## src/rtl/fetch_decode_pipe.sv

```systemverilog
// fetch_decode_pipe: PC register, next-PC select and IF/ID pipeline register
// for the front end of the 5-stage pipeline. Instruction memory is external
// and combinational (instrF is the word at pcF in the same cycle).
// Optional feature macro: PERF_CNT_EN enables saturating decode stall/flush
// counters; without it stall_cnt and flush_cnt are tied to 0.
module fetch_decode_pipe #(
    parameter int unsigned     XLEN      = 32,
    parameter logic [XLEN-1:0] RESET_PC  = '0,
    parameter logic [31:0]     NOP_INSTR = 32'h0000_0013
) (
    input  logic            clk,
    input  logic            rst,
    input  logic            stallF,
    input  logic            stallD,
    input  logic            flushD,
    input  logic            pcsrcE,
    input  logic [XLEN-1:0] pctargetE,
    input  logic [31:0]     instrF,
    output logic [XLEN-1:0] pcF,
    output logic [31:0]     instrD,
    output logic [XLEN-1:0] pcD,
    output logic [XLEN-1:0] pcplus4D,
    output logic            validD,
    output logic [4:0]      rs1D,
    output logic [4:0]      rs2D,
    output logic [4:0]      rdD,
    output logic [31:0]     stall_cnt,
    output logic [31:0]     flush_cnt
);

    localparam logic [XLEN-1:0] INSTR_BYTES = XLEN'(4);
    localparam logic [XLEN-1:0] ALIGN_MASK  = ~XLEN'(3);

    logic [XLEN-1:0] pc_q, pc_d;
    logic [31:0]     instr_q, instr_d;
    logic [XLEN-1:0] pcd_q, pcd_d;
    logic [XLEN-1:0] pcp4_q, pcp4_d;
    logic            valid_q, valid_d;

    // Next-PC select: redirect beats stall, otherwise sequential (wraps mod 2^XLEN)
    always_comb begin
        pc_d = pc_q;
        if (pcsrcE) begin
            pc_d = pctargetE & ALIGN_MASK;
        end else if (!stallF) begin
            pc_d = pc_q + INSTR_BYTES;
        end
    end

    // IF/ID next state: flush inserts a bubble and beats stall
    always_comb begin
        instr_d = instr_q;
        pcd_d   = pcd_q;
        pcp4_d  = pcp4_q;
        valid_d = valid_q;
        if (flushD) begin
            instr_d = NOP_INSTR;
            pcd_d   = '0;
            pcp4_d  = '0;
            valid_d = 1'b0;
        end else if (!stallD) begin
            instr_d = instrF;
            pcd_d   = pc_q;
            pcp4_d  = pc_q + INSTR_BYTES;
            valid_d = 1'b1;
        end
    end

    // PC and IF/ID registers
    always_ff @(posedge clk or posedge rst) begin
        if (rst) begin
            pc_q    <= RESET_PC;
            instr_q <= NOP_INSTR;
            pcd_q   <= '0;
            pcp4_q  <= '0;
            valid_q <= 1'b0;
        end else begin
            pc_q    <= pc_d;
            instr_q <= instr_d;
            pcd_q   <= pcd_d;
            pcp4_q  <= pcp4_d;
            valid_q <= valid_d;
        end
    end

`ifdef PERF_CNT_EN
    logic [31:0] stall_cnt_q, stall_cnt_d;
    logic [31:0] flush_cnt_q, flush_cnt_d;

    // Saturating counters of decode stall and flush cycles
    always_comb begin
        stall_cnt_d = stall_cnt_q;
        flush_cnt_d = flush_cnt_q;
        if (stallD && !flushD && (stall_cnt_q != 32'hFFFF_FFFF)) begin
            stall_cnt_d = stall_cnt_q + 32'd1;
        end
        if (flushD && (flush_cnt_q != 32'hFFFF_FFFF)) begin
            flush_cnt_d = flush_cnt_q + 32'd1;
        end
    end

    // Counter registers, cleared only by reset
    always_ff @(posedge clk or posedge rst) begin
        if (rst) begin
            stall_cnt_q <= '0;
            flush_cnt_q <= '0;
        end else begin
            stall_cnt_q <= stall_cnt_d;
            flush_cnt_q <= flush_cnt_d;
        end
    end

    assign stall_cnt = stall_cnt_q;
    assign flush_cnt = flush_cnt_q;
`else
    assign stall_cnt = '0;
    assign flush_cnt = '0;
`endif

    assign pcF      = pc_q;
    assign instrD   = instr_q;
    assign pcD      = pcd_q;
    assign pcplus4D = pcp4_q;
    assign validD   = valid_q;

    // Register specifiers decoded straight from the IF/ID instruction
    assign rs1D = instr_q[19:15];
    assign rs2D = instr_q[24:20];
    assign rdD  = instr_q[11:7];

endmodule

```

## config.mk

```make
export PLATFORM = ihp-sg13g2
export DESIGN_NAME = fetch_decode_pipe
export DESIGN_NICKNAME = d
export VERILOG_FILES = /design/src/rtl/fetch_decode_pipe.sv
export SDC_FILE = /design/constraint.sdc
export NUM_CORES = 1
export LEC_CHECK = 0
export BUFFER_PORTS_ARGS = -buffer_cell sg13g2_buf_1
export CORE_ASPECT_RATIO = 0.75
export CORE_MARGIN = 20
export CORE_UTILIZATION = 30
export CTS_CLUSTER_DIAMETER = 120
export DETAILED_ROUTE_END_ITERATION = 12
export PLACE_DENSITY = 0.6
export SYNTH_ARGS = -nofsm -noshare
export SYNTH_HDL_FRONTEND = slang
export SYNTH_SLANG_ARGS = --single-unit
```

## constraint.sdc

```tcl
create_clock -name clk -period 2.5 [get_ports clk]
set_input_delay 0.125 -clock clk [delete_from_list [all_inputs] [get_ports clk]]
set_output_delay 0.125 -clock clk [all_outputs]
set_load 0.02 [all_outputs]
```

==> results.yml, run 1 <==
timing:
  fin_setup_tns_ns: 0
  slew_violations: 0
  drv_fanout: 1
  finalCritPeriodShare_pct: 82.1
  max-slew-margin-rel_pct: 83.9
  hold_viol: 0
  finalSetupViolations: 0
  max_freq_ghz: 0.487
  skew_ns: 0.00362
  worst_slew_pin_slew_ns: 0.403
  rsz0062_at_grt: "no"
  min_period_ns: 2.05
pwr:
  p_total_w: 0.00615
  swShare_pct: 19.6
  ir_drop_mv: 7.25
  p_int_w: 0.00495
  power_switching_w: 0.00120
  p_clk_share_pct: 43.2
  combPwrFrac_pct: 9.3
  pwr-share-seq_pct: 47.5
  p_per_area_mw_per_mm2: 392
  p_leak_nw: 1490
synth:
  seq_area_frac_synth_pct: 51.5
  netlist_instances: 751
  syn_area_mm2: 0.0118
  synth_top_flop_cell: "dfrbpq_1"
  ys.warnings.count: 1
  synth_cell_types: 29
  avgSynthCellArea_um2: 15.7
  ys_seq_elements: 124
clock_network:
  clk_pin_slew_worst_paths_ns: 0.02
  cts.htree.levels: 5
  clock_sinks: 124
  cts.path.max_buffers: 3
  cts_setup_buffers: 0
  insertion_delay_ns: 0.36
  root_buffer: "buf_8"
  cts_tree: "built"
  cts_buffers: 49
global_routing:
  grt_use_total_pct: 7.11
  first_global_vias: 6186
  grt_util_metal4_pct: 0
  busiest_layer: "Metal2"
  use_metal3_pct: 12.7
  grt_max_degree: 17
  grt_pass1_wl_um: 46200
  grt_antenna_before_repair: 0
  grt_use_metal2_pct: 16.1
  grt-ovfl-total: 0
detailed_routing:
  initialDrtViolationCount: 208
  drc: 0
  vias_per_cell: 5.29
  vias: 5721
  routed_wl_um: 31400
  antenna_left: 0
  wl_per_cell_um: 29.0
  drtPass1Iterations: 4
critical_path:
  arrival_ns: 2.30
  cp.required_ns: 2.75
  slowest_stage: "dlygate4sd3_1"
  crit_top_cell: "buf_1"
  rrSetupSlack_ns: 0.45
  critPathMaxFanout: 8
  cp-end-kind: "register"
  crit_path_start_kind: "register"
  crit_type: "reg -> reg"
  path_cells: "nand3_1 > or4_1 > buf_1 > buf_1 > nor3_1 > xnor2_1 > o21ai_1 > dlygate4sd3_1"
  worst_path_largest_cell_delay_ns: 0.38
cells_and_area:
  nets: 1150
  finalCoreUtilization_pct: 41.3
  multi_input_area_mm2: 0.00429
  syn2layout_area_growth_pct: 32.9
  seqCellArea_mm2: 0.00607
  fillerInstances: 2374
  num_antenna_cells: 0
  drive_gt1_share_pct: 5.45
floorplan:
  core_mm2: 0.0380
  fp.dieArea_mm2: 0.0570
  start_util_pct: 31.1
  die_w_um: 269
  taps: 0
  die_h_um: 212
  ios: 278
  placementRows: 44
place:
  hpwl_um: 24600
  portBuffers: 209
  gp_congestion: 0.580
flow_run:
  cap_viol_max_count: 0
status:
  outcome: "finished with violations"
  failed_checks: "fanout limit"
worst_hold_path:
  hp-class: "in -> reg"
worst max-delay path, delay by kind of cell (launching register included):
family | cells | cell delay [ns]
simple gates | 3 | 0.77
buf+inv | 3 | 0.69
xor+xnor | 1 | 0.12
compound gates | 1 | 0.06
flops | 1 | 0.29
sequential cells by signal, summed over array words and instances, names as in the netlist:
register	count
instrD	32
validD	1
pcD	31
pcF	30
pcplus4D	30
cell usage in the layout, fill, tap and decap left out, drive strengths merged:
| master | count |
|---|---|
| a21oi | 87 |
| and2 | 7 |
| and3 | 1 |
| and4 | 3 |
| buf | 342 |
| dfrbpq | 124 |
| dlygate4sd3 | 68 |
| inv | 19 |
| nand2 | 171 |
| nand3 | 8 |
| nand4 | 6 |
| nor2 | 27 |
| nor2b | 3 |
| nor3 | 20 |
| nor4 | 17 |
| o21ai | 52 |
| or2 | 1 |
| or3 | 1 |
| or4 | 2 |
| tielo | 66 |
| xnor2 | 43 |
| xor2 | 14 |
cell families (layout without fill, tap and decap cells):
kind of cell / count (synthesis) / in the layout / synth area share (%)
XOR/XNOR: 57 / 57 / 7.01
other: 1 / 66 / 0.0615
AO/OA/AOI/OAI: 139 / 139 / 10.7
buffers and inverters: 163 / 429 / 12.2
flip-flops: 124 / 124 / 51.5
AND/OR/NAND/NOR: 267 / 267 / 18.6
repair_timing:
action                                  in CTS  in global routing
endpoints found under the setup margin       0                  0
resized for setup                            0                  0
endpoints found under the hold margin       63                  0
hold buffers                                68                  0
path summary, 6_finish.rpt:
check / cells after the start / start / endpoint
max: 8 / pcF[8] / pcF[21]
min: 4 / pcsrcE / pcF[22]
max reg2reg: 8 / pcF[8] / pcF[21]
min reg2reg: 2 / instrD[6] / instrD[6]
max in group asynchronous: 5 / rst / pcF[24]
min in group asynchronous: 3 / rst / instrD[13]
power by group through the flow:
stage / clock [W] / sequential [W] / combinational, W
2_1_floorplan: 0 / 0.00299 / 0.000313
3_3_place_gp: 0 / 0.00294 / 0.000507
3_5_place_dp: 0 / 0.00294 / 0.000508
4_1_cts: 0.00269 / 0.00292 / 0.000577
5_1_grt: 0.00279 / 0.00293 / 0.000634
6_report: 0.00266 / 0.00292 / 0.000574
stage by stage:
step                      area (um^2)  cells  hold slack (ns)  worst slack [ns]
final                           15700   1082            0.135             0.449
after global routing            15700   1082            0.130             0.331
after CTS                       15700   1082            0.112             0.449
after detailed placement        13100    961            0.287             0.782
after global placement          13100    961            0.281             0.797
after floorplan                 12300    816            0.221            0.0449
metal layers:
metal   share of wire [%]  wire length [um]
Metal4               0.68               212
Metal3                 48             15200
Metal2                 51             16000
Metal5              0.051                16
Yosys cell counts, types with 8 or more instances:
cell type	instances	share of area, %
nand2_1	169	10
dfrbpq_1	124	51
buf_1	122	7.5
a21oi_1	87	6.7
o21ai_1	52	4.0
xnor2_1	43	5.3
nor2_1	27	1.7
nor3_1	19	1.5
inv_1	14	0.65
xor2_1	14	1.7
nor4_1	13	1.2
buf_8	10	2.0
buf_4	9	1.1
nand3_1	8	0.61
layout make-up:
cell class	count	share of cell area [%]
flip-flops and latches	124	38.7
repair buffers	361	20.6
clock buffers	49	9.59
inverters	15	0.532
clock inverters	4	0.139
multi-input cells	463	27.3
tie cells	66	3.05
Power figures use the tool's default switching activity.
==> run 2, diff against run 1 <==
- PLACE_DENSITY: 0.6 -> 0.58
- clock period: 2.5 -> 2 ns (I/O delays scaled with it)
==> run 2 against run 1 <==
The run still ends with fanout limit unresolved; core utilization fell by 0.067 points; register-to-register slack worse by 0.09 ns; sequential share of layout area is 0.063 points higher; clock skew rose by 0.0023 ns; worst setup slack worse by 0.086 ns; flip-flop and latch count stayed put; sequential power is 25% higher; critical endpoint is now pcplus4D[31]; largest cell class unchanged.
==> results.yml, run 2 (synthesized netlist as in run 1, its figures left out) <==
global_routing:
  grt_pass1_wl_um: 46300
  first_global_vias: 6075
  grt-ovfl-total: 0
  grt_max_degree: 17
  grt_antenna_before_repair: 0
  grt_use_total_pct: 7.14
floorplan:
  taps: 0
  placementRows: 44
  ios: 278
  core_mm2: 0.0380
  start_util_pct: 31.1
  die_h_um: 212
  fp.dieArea_mm2: 0.0570
  die_w_um: 269
cells_and_area:
  largest_reg_flops: 32
  drive_gt1_share_pct: 5.92
  final_common_cell: "buf_1"
  postLayoutCellArea_mm2: 0.0157
  finalCoreUtilization_pct: 41.2
  most-common-layout-cells: "290 x buf_1, 169 x nand2_1, 124 x dfrbpq_1"
  nets: 1149
  num_antenna_cells: 0
  syn2layout_area_growth_pct: 32.7
detailed_routing:
  wl_per_cell_um: 29.3
  drc: 0
  routed_wl_um: 31600
  vias_per_cell: 5.30
  wl_metal3_um: 15000
  drtPass1Iterations: 4
  wl_metal2_um: 16500
  antenna_left: 0
  wl_metal4_um: 116
  initialDrtViolationCount: 183
  vias: 5727
critical_path:
  path_cells: "nand3_1 > or4_1 > buf_1 > nor4_2 > xnor2_1 > a21oi_1"
  cp-end-kind: "register"
  arrival_ns: 1.88
  slowest_stage: "or4_1"
  crit_path_start_kind: "register"
  critPathMaxFanout: 8
  critical_path.top_delay_family: "simple AND/OR/NAND/NOR gates"
  cp_num_buf_inv: 1
  crit_type: "reg -> reg"
  cp.required_ns: 2.24
  worst_path_largest_cell_delay_ns: 0.38
pwr:
  p_leak_nw: 1490
  p_per_area_mw_per_mm2: 492
  p_total_w: 0.00771
  ir_drop_mv: 12.0
timing:
  fin_setup_tns_ns: 0
  rsz0062_at_grt: "no"
  min_period_ns: 1.64
  worst_slew_pin_slew_ns: 0.352
  max_freq_ghz: 0.611
  finalCritPeriodShare_pct: 81.9
  finalSetupViolations: 0
  max-slew-margin-rel_pct: 86.0
  skew_ns: 0.00593
  drv_fanout: 1
  hold_viol: 0
  slew_violations: 0
clock_network:
  insertion_delay_ns: 0.37
  root_buffer: "buf_8"
  clock_sinks: 124
  cts.htree.levels: 5
  cts_setup_buffers: 0
  cts_buffers: 49
  post_cts_resize_count: 0
  clk_pin_slew_worst_paths_ns: 0.02
  cts_tree: "built"
  cts.path.max_buffers: 3
place:
  gp_congestion: 0.573
  dpl_cell_area_mm2: 0.0131
  hpwl_um: 24500
  portBuffers: 209
status:
  outcome: "finished with violations"
  failed_checks: "fanout limit"
worst_hold_path:
  hp-class: "in -> reg"
flow_run:
  cap_viol_max_count: 0
## run 2: layout make-up
type	count	area [um^2]
Sequential cell	124	6070
Timing Repair Buffer	360	3210
Fill cell	2369	22300
Clock buffer	49	1500
Inverter	15	85.3
Multi-Input combinational cell	463	4290
Clock inverter	4	21.8
Tie cell	66	479
## run 2: final timing paths
check                            start            to  slack (ns)  depth (start not counted)
worst min-delay path            pcsrcE       pcF[21]        0.04                          3
max in group asynchronous          rst       pcD[26]        1.33                          5
worst min register to register  validD        validD        0.29                          2
worst max-delay path            pcF[8]  pcplus4D[31]        0.36                          6
min in group asynchronous          rst     instrD[9]        0.18                          3
worst max register to register  pcF[8]  pcplus4D[31]        0.36                          6
## run 2: timing repair
action,CTS,global route
setup endpoints to repair,0,0
hold buffers,65,0
endpoints found under the hold margin,62,0
## run 2: power by group
| part | internal [W] | switching, W |
|---|---|---|
| combinational | 0.000263 | 0.000449 |
| clock | 0.00237 | 0.000973 |
| sequential | 0.00355 | 0.000105 |
| total | 0.00618 | 0.00153 |
## run 2: per-stage QoR
| stage | setup slack, ns | cells | hold WS, ns |
|---|---|---|---|
| after global placement | 0.365 | 963 | 0.263 |
| after detailed placement | 0.364 | 963 | 0.260 |
| after floorplan | 0.605 | 816 | 0.196 |
| after CTS | 0.345 | 1081 | 0.0173 |
| after global routing | 0.187 | 1081 | 0.0533 |
| final | 0.363 | 1081 | 0.0411 |
## run 2: worst register-to-register path: cells and delay by family (launching register included)
kind | cells | stage delay [ns]
and+or+nand+nor | 3 | 0.82
DFF | 1 | 0.27
buffers and inverters | 1 | 0.21
xor gates and xnor gates | 1 | 0.12
AOI/OAI and AO/OA | 1 | 0.08
## run 2: per-layer routing
metal / part of all wire (%) / vias to the layer above / GRT usage, %
Metal5: 0 / - / 0
Metal4: 0.37 / 0 / 0
Metal3: 47 / 33 / 12.4
Metal2: 52 / 2629 / 16.6
Metal1: - / 3065 / -
==> run 3, diff against run 2 <==
- PLACE_DENSITY: 0.58 -> 0.6
- clock period: 2 -> 1.49 ns (I/O delays scaled with it)
==> run 3 against run 2 <==
Worst setup slack worse by 0.27 ns; critical endpoint unchanged; the flow still finishes with violations (fanout limit); sequential share of layout area decreased by 0.96 points; worst hold slack got worse by 0.0082 ns.
==> results.yml, run 3 (synthesized netlist as in run 1, its figures left out) <==
global_routing:
  grt_antenna_before_repair: 0
  grt-ovfl-total: 0
  grt_pass1_wl_um: 47100
  first_global_vias: 6369
  grt_use_total_pct: 7.21
  grt_max_degree: 17
pwr:
  ir_drop_mv: 15.5
  p_per_area_mw_per_mm2: 644
  p_leak_nw: 1480
critical_path:
  cp.required_ns: 1.73
  r2r_cells: 6
  critPathMaxFanout: 8
  arrival_ns: 1.64
  r2r-end: "pcplus4D[31]"
  cp-end-kind: "register"
  r2r-start: "pcF[3]"
  crit_path_start_kind: "register"
  rrSetupSlack_ns: 0.1
  crit_type: "reg -> reg"
place:
  post-place-ws_ns: 0.0203
  gp_congestion: 0.575
  dpl_cell_area_mm2: 0.0134
  portBuffers: 209
  hpwl_um: 25300
detailed_routing:
  drtPass1Iterations: 4
  routed_wl_um: 31800
  drc: 0
  vias_per_cell: 5.24
  vias: 5865
  wl_per_cell_um: 28.4
  initialDrtViolationCount: 164
  antenna_left: 0
timing:
  fin_setup_tns_ns: 0
  min_period_ns: 1.39
  worst_slew_pin_slew_ns: 0.302
  hold_viol: 0
  holdWs_ns: 0.0329
  finalSetupViolations: 0
  slew_violations: 0
  rsz0062_at_grt: "no"
  finalWorstSetupSlack_ns: 0.0958
  skew_ns: 0.00343
  max-slew-margin-rel_pct: 88.0
  max_freq_ghz: 0.717
  finalCritPeriodShare_pct: 93.6
  drv_fanout: 1
status:
  failed_checks: "fanout limit"
  outcome: "finished with violations"
clock_network:
  clock_sinks: 124
  cts.htree.levels: 5
  root_buffer: "buf_8"
  cts_tree: "built"
  insertion_delay_ns: 0.36
  clk_pin_slew_worst_paths_ns: 0.02
  cts_buffers: 49
  cts.path.max_buffers: 3
floorplan:
  taps: 0
  die_h_um: 212
  start_util_pct: 31.1
  fp.dieArea_mm2: 0.0570
  die_w_um: 269
  placementRows: 44
  core_mm2: 0.0380
  ios: 278
cells_and_area:
  final_common_cell: "buf_1"
  drive_gt1_share_pct: 7.06
  nets: 1187
  postLayoutCellArea_mm2: 0.0161
  syn2layout_area_growth_pct: 36.1
  largest_reg_flops: 32
  num_antenna_cells: 0
  most-common-layout-cells: "314 x buf_1, 169 x nand2_1, 124 x dfrbpq_1"
flow_run:
  cap_viol_max_count: 0
worst_hold_path:
  hp-class: "in -> async"
[run 3: changes by cell type in the layout (fill, tap and decap cells not counted), sizes merged]
| cell | delta |
|---|---|
| buf | +37 |
| dlygate4sd3 | +1 |
[run 3: layout make-up]
type | instances | area (um^2)
clock buffers | 49 | 1500
clock inverters | 4 | 21.8
fillers | 2326 | 21900
inverters | 15 | 85.3
multi-input cells | 463 | 4300
flip-flops and latches | 124 | 6070
tie cells | 66 | 479
repair buffers | 398 | 3600
[run 3: routing by layer]
layer | wire (um) | up-vias | GRT usage [%]
Metal1 | - | 3138 | -
Metal2 | 16400 | 2686 | 16.3
Metal3 | 15200 | 41 | 12.8
Metal4 | 200 | 0 | 0.0532
Metal5 | 0 | - | 0
[run 3: critical path, cell delays in order (launching register included)]
cell and delay (ns):
dfrbpq_1 0.22, nand4_1 0.18, or4_2 0.36, buf_4 0.14
nor4_2 0.16, xnor2_1 0.13, a21oi_1 0.08
[run 3: power breakdown]
part           internal (W)  total [W]  switching (W)
Combinational      0.000383    0.00105       0.000669
Clock               0.00318    0.00444        0.00126
Sequential          0.00476    0.00485      0.0000875
Total               0.00833     0.0103        0.00202
[run 3: worst max path at each step]
stage                        end   start  cells after the start
global placement    pcplus4D[31]  pcF[3]                      6
CTS                 pcplus4D[31]  pcF[3]                      6
finish              pcplus4D[31]  pcF[3]                      6
detailed placement  pcplus4D[31]  pcF[3]                      6
floorplan           pcplus4D[21]  pcF[2]                      9
global route        pcplus4D[21]  pcF[3]                      6
[run 3: repair_timing]
action,4_1_cts,5_1_grt
setup buffers,0,3
gates resized for setup,0,4
hold buffers,66,0
hold endpoints to repair,63,0
setup endpoints to repair,0,19
[run 3: per-stage QoR]
stage	std cells	utilization (%)	power (W)
global route	1119	42.3	0.0107
global placement	997	35.3	0.00582
floorplan	816	-	0.00553
detailed placement	997	35.3	0.00583
finish	1119	42.3	0.0103
CTS	1116	42.1	0.0104
